[config.mk]
export PLATFORM = ihp-sg13g2
export DESIGN_NAME = weight_pattern_gen
export DESIGN_NICKNAME = d
export VERILOG_FILES = /design/src/rtl/weight_pattern_gen.sv
export SDC_FILE = /design/constraint.sdc
export NUM_CORES = 1
export LEC_CHECK = 0
export BUFFER_PORTS_ARGS = -buffer_cell sg13g2_buf_1
export CELL_PAD_IN_SITES_DETAIL_PLACEMENT = 0
export CELL_PAD_IN_SITES_GLOBAL_PLACEMENT = 2
export CORE_MARGIN = 25
export CORE_UTILIZATION = 38
export DETAILED_ROUTE_END_ITERATION = 10
export PLACE_DENSITY_LB_ADDON = 0.1
export SLEW_MARGIN = 20
export SYNTH_ARGS = -nofsm -noshare
export SYNTH_HDL_FRONTEND = slang
export SYNTH_SLANG_ARGS = --single-unit
[constraint.sdc]
create_clock -name clk_i -period 3.8 [get_ports clk_i]
set_clock_uncertainty 0.15 [all_clocks]
set_input_delay 0.38 -clock clk_i [delete_from_list [all_inputs] [get_ports clk_i]]
set_output_delay 0.38 -clock clk_i [all_outputs]
set_load 0.005 [all_outputs]
[src/rtl/weight_pattern_gen.sv]
// rtl/weight_pattern_gen.sv - generator of 32-bit words with a requested number of ones
//
// Purpose: on START, builds a word with exactly WEIGHT ones. Words with
// WEIGHT <= 16 start from all-zeros and set bits; heavier words start from
// all-ones and clear bits, so at most 16 FILL cycles are needed. Each FILL
// cycle picks the first eligible bit at or after an LFSR-chosen position.
//
// Ports:
//   clk_i        system clock, rising edge
//   rst_i        synchronous active-high reset
//   start_i      generation request, sampled in IDLE only
//   weight_i     requested weight 0..32, latched with start_i
//   load_seed_i  load seed_i into the LFSR, honoured in IDLE only
//   seed_i       LFSR seed (zero maps to DEFAULT_SEED)
//   data_o       generated word, held until the next accepted start
//   busy_o       high while filling
//   done_o       one-cycle pulse, data_o final
//   err_o        one-cycle pulse after a start with weight_i > 32
module weight_pattern_gen #(
  parameter logic [31:0] DEFAULT_SEED = 32'hACE1_0001,
  parameter logic [31:0] TAPS         = 32'h8020_0003
) (
  input  logic        clk_i,
  input  logic        rst_i,
  input  logic        start_i,
  input  logic [5:0]  weight_i,
  input  logic        load_seed_i,
  input  logic [31:0] seed_i,
  output logic [31:0] data_o,
  output logic        busy_o,
  output logic        done_o,
  output logic        err_o
);

  typedef enum logic [1:0] {IDLE, FILL, FIN} state_e;

  state_e      state_q, state_d;
  logic [31:0] data_q, data_d;
  logic [31:0] lfsr_q, lfsr_d;
  logic [5:0]  rem_q, rem_d;
  logic        clear_q, clear_d;
  logic        err_q, err_d;

  // Rotate-and-priority search for the target bit.
  logic [4:0]  pos;
  logic [31:0] cand;
  logic [63:0] dbl;
  logic [31:0] rot;
  logic [4:0]  first;
  logic [4:0]  tgt;

  always_comb begin
    pos  = lfsr_q[4:0];
    // Eligible bits: zeros when setting, ones when clearing.
    cand = clear_q ? data_q : ~data_q;
    dbl  = {cand, cand} >> pos;
    rot  = dbl[31:0];
    first = 5'd0;
    // Descending scan so the lowest set bit of rot wins.
    for (int j = 31; j >= 0; j--) begin
      if (rot[j]) first = 5'(j);
    end
    // 5-bit add wraps modulo 32, undoing the rotation.
    tgt = pos + first;
  end

  always_comb begin
    state_d = state_q;
    data_d  = data_q;
    lfsr_d  = lfsr_q;
    rem_d   = rem_q;
    clear_d = clear_q;
    err_d   = 1'b0;
    case (state_q)
      IDLE: begin
        if (load_seed_i) begin
          lfsr_d = (seed_i == 32'd0) ? DEFAULT_SEED : seed_i;
        end
        if (start_i) begin
          if (weight_i > 6'd32) begin
            err_d = 1'b1;
          end else if (weight_i <= 6'd16) begin
            clear_d = 1'b0;
            data_d  = 32'd0;
            rem_d   = weight_i;
            state_d = (weight_i == 6'd0) ? FIN : FILL;
          end else begin
            clear_d = 1'b1;
            data_d  = 32'hFFFF_FFFF;
            rem_d   = 6'd32 - weight_i;
            state_d = (weight_i == 6'd32) ? FIN : FILL;
          end
        end
      end
      FILL: begin
        data_d  = data_q ^ (32'd1 << tgt);
        rem_d   = rem_q - 6'd1;
        lfsr_d  = (lfsr_q >> 1) ^ (lfsr_q[0] ? TAPS : 32'd0);
        if (rem_q == 6'd1) state_d = FIN;
      end
      FIN:     state_d = IDLE;
      default: state_d = IDLE;
    endcase
  end

  always_ff @(posedge clk_i) begin
    if (rst_i) begin
      state_q <= IDLE;
      data_q  <= 32'd0;
      lfsr_q  <= DEFAULT_SEED;
      rem_q   <= 6'd0;
      clear_q <= 1'b0;
      err_q   <= 1'b0;
    end else begin
      state_q <= state_d;
      data_q  <= data_d;
      lfsr_q  <= lfsr_d;
      rem_q   <= rem_d;
      clear_q <= clear_d;
      err_q   <= err_d;
    end
  end

  assign data_o = data_q;
  assign busy_o = (state_q == FILL);
  assign done_o = (state_q == FIN);
  assign err_o  = err_q;

endmodule

After elaboration in Yosys (flattened, before gate mapping)
Cells that the tools add are included.
- register bits after elaboration: 74
- input bits: 42
- word-level logic and storage cells: 90
- add/sub/neg operators: 3
- order comparisons: 2
- eq/ne operators: 8
- shift-type cells: 2
- mux-type cells: 54
- bitwise logic cells: 6
- reduce and logical (&&, ||, !) cells: 9
- operators by type and width (operator ; count):
    two-way mux 32 bit ; 7
    two-way mux 5 bit ; 32
    one-hot mux 32 bit (2 select lines) ; 2
    right shift 64 x 5 -> 32 bit ; 1
    logical NOT 32 bit ; 1
    NOT 32 bit ; 1
    left shift 1 x 5 -> 32 bit (first input constant) ; 1
    bitwise XOR 31 x 32 -> 32 bit ; 1
    bitwise XOR 32 bit ; 1
    two-way mux 6 bit ; 3
    two-way mux 2 bit ; 6
    one-hot mux 6 bit (2 select lines) ; 1
    AND reduction 3 bit ; 3
    == test 6 x 1 -> 1 bit (second input constant) ; 1
    == test 6 bit (second input constant) ; 1
    greater-than comparator 6 bit (second input constant) ; 1
    less-or-equal comparator 6 x 5 -> 1 bit (second input constant) ; 1
    logical NOT 6 bit ; 1
    inequality test 2 bit (second input constant) ; 3
    subtractor 6 x 1 -> 6 bit (second input constant) ; 1
    subtractor 6 bit (first input constant) ; 1
    adder 5 bit ; 1
    one-hot mux 2 bit (2 select lines) ; 1
    NOT 1 bit ; 3
    8 further kinds ; 9

Depth between registers and ports, before layout
Gate-level depths: netlist (run 1).
- word-level depth: 39
- gate-level depth with buffers: 23

Worst setup path before layout (run 1)
Ideal clock, no wire load.
- path kind: flip-flop to flip-flop
- start: reg lfsr_q[0]
- end: reg data_q[25] (netlist: data_o[25])
- arrival: 2800 ps
- data required time: 3512 ps
- setup slack: 712 ps
- cell stages (with the launch flop): 20
- path buffers: 5
- clock period less this slack: 3088 ps
- cell sequence: dfrbpq_1 > buf_16 > buf_16 > mux2_2 > xnor2_1 > mux4_1 > mux4_1 > nor4_2 > and4_1 > buf_8 > nand3_1 > a21oi_2 > xnor2_1 > mux2_1 > a221oi_1 > nand3_1 > buf_4 > buf_8 > or3_1 > a221oi_1
- word-level cells in the longest chain between the ends: 37
- ends and longest elaborated chain (element ; line ; source):
    start, declared ; 39 ; logic [31:0] lfsr_q, lfsr_d;
    start signal, assigned ; 117 ; lfsr_q <= lfsr_d;
    right shift 64 x 5 -> 32 bit ; 56 ; dbl = {cand, cand} >> pos;
    two-way mux 5 bit (32 in a row) ; 61 ; if (rot[j]) first = 5'(j);
    adder 5 bit (*) ; 64 ; tgt = pos + first;
    left shift 1 x 5 -> 32 bit (*) ; 96 ; data_d = data_q ^ (32'd1 << tgt);
    bitwise XOR 32 bit (*) ; 96 ;
    one-hot mux 32 bit (2 select lines) (*) ; 74 ; case (state_q)
    end signal, assigned ; 116 ; data_q <= data_d;
    end, declared ; 38 ; logic [31:0] data_q, data_d;
Mark *: on every way between the ends. The rest lies on a longest branch, timed or not.
A chain may end at the register's enable or synchronous reset.

Worst setup path after layout (run 1)
Same ends and word-level chain as after synthesis.

==> flow_summary.ini, run 1 <==
[run_status]
status = finished, violations left
violations = max-fanout violations

[power]
power_leakage_nw = 1378
powerDensity_nw_per_um2 = 209.2
p_total_mw = 3.442
ir_worst_vdd_uv = 3935

[placed_design]
gp_congestion = 0.4886
portBuffers = 76
place_inst = 1110
hpwl_um = 30900
placed_area_sq_um = 15580

[synth]
ys_ff_latch = 74
netlist_area_sq_um = 14590
synthCells = 943
synth_warnings = 1
synth.distinct_cells = 37
ys.flop_type = dfrbpq_1
synth_seq_area_share_pct = 24.85
avgSynthCellArea_sq_um = 15.47

[sta]
rsz0062_at_grt = false
hold_viol_final = 0
period_needed_ns = 3.584
period_share_pct = 94.31
max_freq_ghz = 0.2790
finalSetupViolCount = 0
fin_setup_tns_ns = 0
drv_slew = 0
slew_headroom_pct = 77.38
worst_pin_slew_ns = 0.5672
drv_fanout = 1

[routing]
wl_metal4_um = 329
ant_nets = 0
drc = 0
drtIter0Drc = 491
wl_metal3_um = 18150
num_vias = 7657
post_drt_via_cell_ratio = 6.717
wl_per_cell_um = 33.04
drt-total-wl_um = 37660
firstDrtPassIters = 4
wl_metal2_um = 19170

[layout]
final_nets = 1178
stdcell_count = 1140
multi_input_area_sq_um = 9809
layout-area-overhead-vs-synth_pct = 12.78
regArea_sq_um = 3629
fillers = 2420
antenna_cells = 0
drive_gt1_share_pct = 4.474
final_area_sq_um = 16460

[clock_tree]
cts_sinks = 74
cts_buffer_depth = 2
clk_pin_slew_ns = 0.03
insertion_delay_ns = 0.30
cts_tree = done
clock-root-buffer = buf_8
htree_levels = 4
numCtsBuffers = 17

[hold_path]
hold_path.class = input pin to flop

[critical_path]
cp_slowest_cell = mux4_1
path_cells = buf_2, mux2_1, xnor2_1, mux4_1, buf_1, a221oi_1, a221oi_1, o21ai_1, and4_1, o21ai_1, and2_1, a221oi_1, buf_2, buf_1, nor2b_1, nor3_2, buf_1, or3_1, a221oi_1
crit_top_cell = a221oi_1
start_kind = flop
end_kind = flop
cp_data_required_time_ns = 3.80
cp_max_fo = 8
crit_arrival_ns = 3.59
path_class = flop to flop
slowest_delay_ns = 0.28

[floorplanning]
core_sq_um = 37660
tap_cells = 0
dieArea_sq_um = 60490
io_pins = 77
die_w_um = 246.0
die_h_um = 246.0
initial_core_util_pct = 38.74
placementRows = 51

[global_routing]
grt_antenna_before_repair = 0
grt_max_degree = 17
grt_pass1_wl_um = 57250
grt_util_metal2_pct = 18.56
grt_usage_pct = 8.116
top_usage_layer = Metal2
grt_use_metal3_pct = 14.29
overflow = 0
grt_util_metal4_pct = 0
grt_pass1_vias = 8278

[flow_run]
cap_violations = 0
==> through the flow <==
step	hold slack [ns]	setup slack (ns)	utilization, %
2_1_floorplan	0.1254	0.7116	-
3_3_place_gp	0.1517	0.1696	41.37
3_5_place_dp	0.1498	0.1277	41.37
4_1_cts	0.1122	0.1105	43.45
5_1_grt	0.1188	0.003103	43.70
6_report	0.1486	0.2163	43.70
==> registers in the layout, summed over array words and instances (netlist names) <==
| name | cells |
|---|---|
| state_q | 2 |
| data_o | 32 |
| clear_q | 1 |
| err_o | 1 |
| rem_q | 6 |
| lfsr_q | 32 |
==> layout make-up <==
class | count | area share (%)
Multi-Input combinational cell | 741 | 59.60
Tie cell | 74 | 3.264
Inverter | 27 | 0.9151
Clock buffer | 17 | 4.553
Sequential cell | 74 | 22.05
Timing Repair Buffer | 201 | 9.416
Clock inverter | 6 | 0.1985
==> path summary, 6_finish.rpt <==
kind	start	end	slack, ns	cells after the start
max	lfsr_q[0]	data_o[25]	0.22	19
min	weight_i[5]	err_o	0.15	3
max reg2reg	lfsr_q[0]	data_o[25]	0.22	19
min reg2reg	rem_q[0]	rem_q[0]	0.16	1
==> critical path, delay by kind of cell (launching register included) <==
family | cells | cell delay (ns)
simple gates | 5 | 0.71
compound gates | 6 | 0.91
mux | 2 | 0.51
buf+inv | 5 | 0.73
xor+xnor | 1 | 0.18
flops | 1 | 0.24
==> logic make-up (layout without fill, tap and decap cells) <==
group | Yosys count | count (layout) | synth area share (%)
and+or+nand+nor | 337 | 337 | 21.89
AOI/OAI and AO/OA | 224 | 224 | 16.98
buffers and inverters | 127 | 251 | 7.921
muxes | 121 | 121 | 22.45
DFF | 74 | 74 | 24.85
xor gates and xnor gates | 59 | 59 | 5.870
other | 1 | 74 | 0.04974
==> where the power goes <==
group	internal, mW	total [mW]	switching, mW
Sequential	1.16	1.22	0.0646
Clock	0.634	0.923	0.288
Combinational	0.571	1.30	0.728
==> repair_timing <==
action | CTS | global route
resized for setup | 0 | 11
hold buffers | 0 | 0
setup buffers | 0 | 7
endpoints found under the setup margin | 0 | 32
==> metal layers <==
metal / vias to the layer above / part of all wire (%)
Metal5: - / 0.021
Metal4: 2 / 0.87
Metal3: 72 / 48
Metal2: 3615 / 51
Metal1: 3968 / -
==> synthesized netlist by cell type (2+ instances only) <==
| library cell | n | area, sq um |
|---|---|---|
| a21o_1 | 15 | 190.5 |
| a21oi_1 | 49 | 444.5 |
| a221oi_1 | 64 | 929.0 |
| a22oi_1 | 21 | 227.8 |
| and2_1 | 18 | 163.3 |
| and3_1 | 8 | 101.6 |
| and4_1 | 7 | 101.6 |
| buf_1 | 64 | 464.5 |
| buf_16 | 3 | 136.1 |
| buf_2 | 20 | 181.4 |
| buf_4 | 9 | 130.6 |
| buf_8 | 4 | 94.35 |
| dfrbpq_1 | 74 | 3625 |
| inv_1 | 26 | 141.5 |
| mux2_1 | 66 | 1198 |
| mux4_1 | 54 | 2058 |
| nand2_1 | 50 | 362.9 |
| nand2b_1 | 14 | 127.0 |
| nand3_1 | 13 | 117.9 |
| nand3b_1 | 3 | 38.10 |
| nand4_1 | 8 | 87.09 |
| nor2_1 | 67 | 486.3 |
| nor2b_1 | 8 | 72.58 |
| nor3_1 | 54 | 489.9 |
| nor3_2 | 2 | 32.66 |
| nor4_1 | 15 | 163.3 |
| nor4_2 | 2 | 43.55 |
| o21ai_1 | 74 | 671.3 |
| or2_1 | 17 | 154.2 |
| or3_1 | 49 | 622.3 |
| or4_1 | 2 | 29.03 |
| xnor2_1 | 38 | 551.6 |
| xor2_1 | 21 | 304.8 |
==> cells in the final DEF (no fill, tap or decap), types with 31 or more instances in the layout <==
master    instances
a221oi_1         64
a21oi_1          49
nor3_1           54
buf_1           179
nor2_1           67
o21ai_1          74
tiehi            74
xnor2_1          38
mux4_1           54
nand2_1          50
inv_1            31
dfrbpq_1         72
or3_1            49
mux2_1           66
(Power assumes the default switching activity.)
==> run 2: changes to the inputs <==
--- a/config.mk
+++ b/config.mk
@@ -9,7 +9,7 @@
 export CELL_PAD_IN_SITES_DETAIL_PLACEMENT = 0
 export CELL_PAD_IN_SITES_GLOBAL_PLACEMENT = 2
 export CORE_MARGIN = 25
-export CORE_UTILIZATION = 38
+export CORE_UTILIZATION = 37
 export DETAILED_ROUTE_END_ITERATION = 10
 export PLACE_DENSITY_LB_ADDON = 0.1
 export SLEW_MARGIN = 20
==> constraint.sdc (replaced) <==
create_clock -name clk_i -period 3 [get_ports clk_i]
set_clock_uncertainty 0.15 [all_clocks]
set_input_delay 0.3 -clock clk_i [delete_from_list [all_inputs] [get_ports clk_i]]
set_output_delay 0.3 -clock clk_i [all_outputs]
set_load 0.005 [all_outputs]
==> run 2 against run 1 <==
Compared with the run above:
- the flow finishes with violations (max-fanout violations, negative setup slack)
- critical path depth increased by 1
- first-iteration DRC count decreased by 0.20%
- largest cell class unchanged
- sequential share of layout area decreased by 3.8 points
- highest routed layer is now Metal4
- largest power group unchanged
- total power increased by 44%
- register-to-register slack got worse by 0.63 ns
- cell count increased by 28%
- fmax increased by 5.1%
- cell area increased by 21%
- non-clock buffer count increased by 307
==> flow_summary.ini, run 2 (synthesized netlist as in run 1, its figures left out) <==
[run_status]
status = finished, violations left
violations = max-fanout violations, negative setup slack

[floorplanning]
core_sq_um = 38870
initial_core_util_pct = 37.54
dieArea_sq_um = 61790
tap_cells = 0
io_pins = 77
die_w_um = 248.6
placementRows = 52
die_h_um = 248.6

[critical_path]
path_class = flop to flop
cp_top_family = simple AND/OR/NAND/NOR gates
cp_data_required_time_ns = 3.00
timing.rr.end = data_o[30]
end_kind = flop
cp_max_fo = 8
path_cells = buf_8, buf_1, mux2_1, xnor2_1, mux4_1, buf_1, mux4_1, nor4_2, and4_1, nand3_1, a21oi_2, xnor2_1, buf_2, and3_1, a221oi_1, nand3_1, buf_8, buf_16, or3_1, a221oi_1
setup.worst_path.end = data_o[30]
startpoint = lfsr_q[0]
crit_arrival_ns = 3.40
cp_slowest_cell = mux4_1
r2r_slack_ns = -0.41
r2r-start = lfsr_q[0]
worst-path-buf-inv = 6
slowest_delay_ns = 0.30
r2r_cells = 20
cp_num_cells = 20
start_kind = flop

[routing]
post_drt_via_cell_ratio = 6.078
drtIter0Drc = 490
drc = 0
ant_nets = 0
drt-total-wl_um = 41150
num_vias = 8849
wl_per_cell_um = 28.26
firstDrtPassIters = 5

[sta]
max_freq_ghz = 0.2933
whs_ns = 0.03748
rsz0062_at_grt = true
drv_fanout = 1
period_needed_ns = 3.409
worst_pin_slew_ns = 0.4844
period_share_pct = 113.6
finalSetupViolCount = 32
fin_setup_tns_ns = -11.82
slew_headroom_pct = 80.68
hold_viol_final = 0
worst_slack_ns = -0.4091
drv_slew = 0

[placed_design]
gp_congestion = 0.5135
place_inst = 1373
hpwl_um = 33700
portBuffers = 76
placed_area_sq_um = 18130
dp_slack_ns = -0.4604

[global_routing]
grt_use_metal3_pct = 14.84
grt_antenna_before_repair = 0
grt_util_metal2_pct = 20.83
top_usage_layer = Metal2
grt_util_metal4_pct = 0.1823
overflow = 0
grt_max_degree = 17
grt_pass1_vias = 9244
grt_pass1_wl_um = 63310
grt_usage_pct = 8.814

[clock_tree]
clock-root-buffer = buf_8
cts_buffer_depth = 2
htree_levels = 4
cts_sinks = 74
insertion_delay_ns = 0.31
numCtsBuffers = 17
clk_pin_slew_ns = 0.03
cts_tree = done

[layout]
fin_util_pct = 51.02
drive_gt1_share_pct = 11.33
final_area_sq_um = 19830
final_nets = 1485
final_common_cell = buf_1
layout-area-overhead-vs-synth_pct = 35.92
final_cell_mix = 414 x buf_1, 74 x o21ai_1, 74 x tiehi, 73 x dfrbpq_1, 66 x mux2_1
antenna_cells = 0
stdcell_count = 1456

[hold_path]
hold_path.class = input pin to flop

[power]
powerDensity_nw_per_um2 = 249.1
p_total_mw = 4.940
pwr-share-seq_pct = 30.7
power.switching_mw = 1.541
p_clk_share_pct = 24.6
power_leakage_nw = 1292
combPwrFrac_pct = 44.7
switching_share_pct = 31.20
ir_worst_vdd_uv = 5904
internal_power_mw = 3.398

[flow_run]
cap_violations = 0
## run 2: changes by cell type in the layout (fill, tap and decap cells not counted), moves of 4 or more
cell	change
a21oi_1	-5
a21oi_2	+5
buf_1	+235
buf_2	+26
buf_4	+13
buf_8	+38
nand2_1	-4
nand2_2	+4
nor3_1	-13
nor3_2	+13
nor4_1	-4
nor4_2	+4
## run 2: worst min-delay path by stage
stage                           from          to  slack, ns  depth (start not counted)
after detailed placement    rem_q[0]    rem_q[0]       0.16                          1
after global placement    lfsr_q[11]  lfsr_q[10]       0.15                          2
after floorplan             rem_q[0]    rem_q[0]       0.13                          1
final                        start_i       err_o       0.04                          3
after global routing         start_i       err_o      0.009                          3
after CTS                    start_i       err_o      0.003                          3
## run 2: routing by layer
layer,vias up,wire length [um],part of all wire (%)
Metal4,0,1102,2.7
Metal5,-,0,0
Metal2,4097,20900,51
Metal1,4606,-,-
Metal3,146,19140,47
## run 2: final cells by class
| cell class | count | area (sq um) |
|---|---|---|
| inverters | 27 | 148.8 |
| tie cells | 74 | 537.1 |
| repair buffers | 508 | 4663 |
| clock buffers | 26 | 814.7 |
| flip-flops and latches | 74 | 3627 |
| multi-input cells | 741 | 10010 |
| fillers | 2339 | 19040 |
| clock inverters | 6 | 32.66 |
## run 2: power by group through the flow
stage               logic [mW]  clock network (mW)  registers [mW]
floorplan                 1.24                   0            1.52
global placement          2.03                   0            1.53
detailed placement        2.05                   0            1.53
CTS                       2.14                1.24            1.52
global route              2.40                1.28            1.53
finish                    2.21                1.22            1.52
## run 2: what timing repair did
action | 4_1_cts | 5_1_grt
pin swaps | 41 | 51
endpoints found under the hold margin | 1 | 0
setup buffers | 34 | 21
gates resized for setup | 34 | 39
setup endpoints to repair | 32 | 32
hold buffers | 1 | 0
## run 2: worst min-delay path, cell delays in order
cell,delay [ns]
buf_1,0.05
nand2_1,0.06
nor4_1,0.05
==> run 3: changes to the inputs <==
--- a/config.mk
+++ b/config.mk
@@ -12,6 +12,7 @@
 export CORE_UTILIZATION = 37
 export DETAILED_ROUTE_END_ITERATION = 10
 export PLACE_DENSITY_LB_ADDON = 0.1
+export SKIP_CTS_REPAIR_TIMING = 1
 export SLEW_MARGIN = 20
 export SYNTH_ARGS = -nofsm -noshare
 export SYNTH_HDL_FRONTEND = slang
==> run 3 against run 2 <==
Compared with the run above:
- the flow still finishes with violations (max-fanout violations, negative setup slack)
- fmax decreased by 0.54%
- core utilization decreased by 0.84 points
- non-clock buffer count decreased by 12
- critical path type unchanged
- sequential share of layout area increased by 0.30 points
- flip-flop and latch count unchanged
- setup slack got worse by 0.018 ns
- count of clock-buffer cells in the layout unchanged
==> flow_summary.ini, run 3 (synthesized netlist as in run 1, its figures left out) <==
[sta]
fin_setup_tns_ns = -12.37
drv_slew = 0
worst_pin_slew_ns = 0.4930
period_share_pct = 114.2
hold_viol_final = 0
max_freq_ghz = 0.2918
finalSetupViolCount = 32
period_needed_ns = 3.427
worst_slack_ns = -0.4275
whs_ns = 0.03007
drv_fanout = 1
rsz0062_at_grt = true
slew_headroom_pct = 80.34

[power]
p_total_mw = 4.885
ir_worst_vdd_uv = 4169
power_leakage_nw = 1303
powerDensity_nw_per_um2 = 250.4

[critical_path]
path_class = flop to flop
r2r-start = lfsr_q[0]
path_cells = buf_8, buf_8, mux2_1, xnor2_1, mux4_1, a221oi_1, buf_1, and4_2, nand3_1, a221oi_1, or3_1, and4_1, a221oi_1, buf_4, buf_8, a221oi_1, buf_1, and3_2, buf_8, buf_1, nor3_2, a221oi_1
startpoint = lfsr_q[0]
setup.worst_path.end = data_o[3]
slowest_delay_ns = 0.29
start_kind = flop
cp_slowest_cell = mux4_1
crit_top_cell = a221oi_1
r2r_cells = 22
cp_data_required_time_ns = 3.01
r2r_slack_ns = -0.43
crit_arrival_ns = 3.43
timing.rr.end = data_o[3]
end_kind = flop
cp_max_fo = 8

[floorplanning]
io_pins = 77
placementRows = 52
initial_core_util_pct = 37.54
die_w_um = 248.6
dieArea_sq_um = 61790
tap_cells = 0
core_sq_um = 38870
die_h_um = 248.6

[placed_design]
place_inst = 1373
hpwl_um = 33700
portBuffers = 76
gp_congestion = 0.5135

[routing]
post_drt_via_cell_ratio = 6.114
drtIter0Drc = 462
num_vias = 8828
wl_per_cell_um = 28.28
drt-total-wl_um = 40840
firstDrtPassIters = 4
drc = 0
ant_nets = 0

[clock_tree]
htree_levels = 4
numCtsBuffers = 17
cts_sinks = 74
clock-root-buffer = buf_8
cts_tree = done
insertion_delay_ns = 0.31
cts_buffer_depth = 2
clk_pin_slew_ns = 0.03

[layout]
final_nets = 1473
drive_gt1_share_pct = 9.972
multi_input_area_sq_um = 9965
stdcell_count = 1444
layout-area-overhead-vs-synth_pct = 33.70
final_cell_mix = 415 x buf_1, 74 x o21ai_1, 74 x tiehi, 73 x dfrbpq_1, 66 x mux2_1
final_common_cell = buf_1
antenna_cells = 0
fillers = 2370
regArea_sq_um = 3627

[global_routing]
grt_antenna_before_repair = 0
overflow = 0
grt_max_degree = 17
grt_usage_pct = 8.672
grt_pass1_vias = 9092
grt_pass1_wl_um = 62240

[run_status]
status = finished, violations left
violations = max-fanout violations, negative setup slack

[flow_run]
cap_violations = 0

[hold_path]
hold_path.class = input pin to flop
-- run 3: cell count changes in the layout (fill, tap and decap cells not counted), moves of 2 or more --
cell / previous run / this run
nor3_1: 41 / 43
nand2_1: 46 / 48
buf_8: 41 / 32
a21oi_2: 6 / 4
nor3_2: 15 / 13
nand2_2: 4 / 2
a21oi_1: 44 / 46
buf_2: 42 / 39
-- run 3: final cells by class --
| type | instances | area share (%) |
|---|---|---|
| Timing Repair Buffer | 496 | 22.47 |
| Tie cell | 74 | 2.753 |
| Inverter | 27 | 0.7627 |
| Multi-Input combinational cell | 741 | 51.08 |
| Clock inverter | 6 | 0.1674 |
| Clock buffer | 26 | 4.176 |
| Sequential cell | 74 | 18.59 |
-- run 3: stage by stage --
| step | area [sq um] | setup slack [ns] | util, % |
|---|---|---|---|
| 6_report | 19510 | -0.4275 | 50.19 |
| 5_1_grt | 19510 | -0.7022 | 50.19 |
| 4_1_cts | 18980 | -0.4973 | 48.82 |
| 3_5_place_dp | 18130 | -0.4604 | 46.64 |
| 3_3_place_gp | 18130 | -0.4433 | 46.64 |
| 2_1_floorplan | 15280 | -0.07802 | - |
-- run 3: power by group --
part | total, mW | switching (mW) | internal [mW]
clock network | 1.22 | 0.377 | 0.838
registers | 1.52 | 0.0539 | 1.46
logic | 2.15 | 1.10 | 1.05
-- run 3: worst min path at each step --
stage          slack (ns)         end  cells after the start        start
6_report             0.03       err_o                      3  weight_i[5]
5_1_grt             0.006       err_o                      3      start_i
4_1_cts            -0.001       err_o                      3  weight_i[5]
3_5_place_dp         0.16    rem_q[0]                      1     rem_q[0]
3_3_place_gp         0.15  lfsr_q[10]                      2   lfsr_q[11]
2_1_floorplan        0.13    rem_q[0]                      1     rem_q[0]
-- run 3: critical path, delay by kind of cell (launching register included) --
family	cells	cell delay, ns
AOI/OAI and AO/OA	5	0.67
xor gates and xnor gates	1	0.15
buffers and inverters	8	0.79
DFF	1	0.23
muxes	2	0.46
and+or+nand+nor	6	0.83
-- run 3: metal layers --
| metal | wire (um) | global-route usage, % | up-vias | part of all wire, % |
|---|---|---|---|---|
| Metal5 | 0 | 0 | - | 0 |
| Metal4 | 822 | 0.1823 | 0 | 2.0 |
| Metal3 | 19150 | 14.74 | 131 | 47 |
| Metal2 | 20860 | 20.32 | 4116 | 51 |
| Metal1 | - | - | 4581 | - |
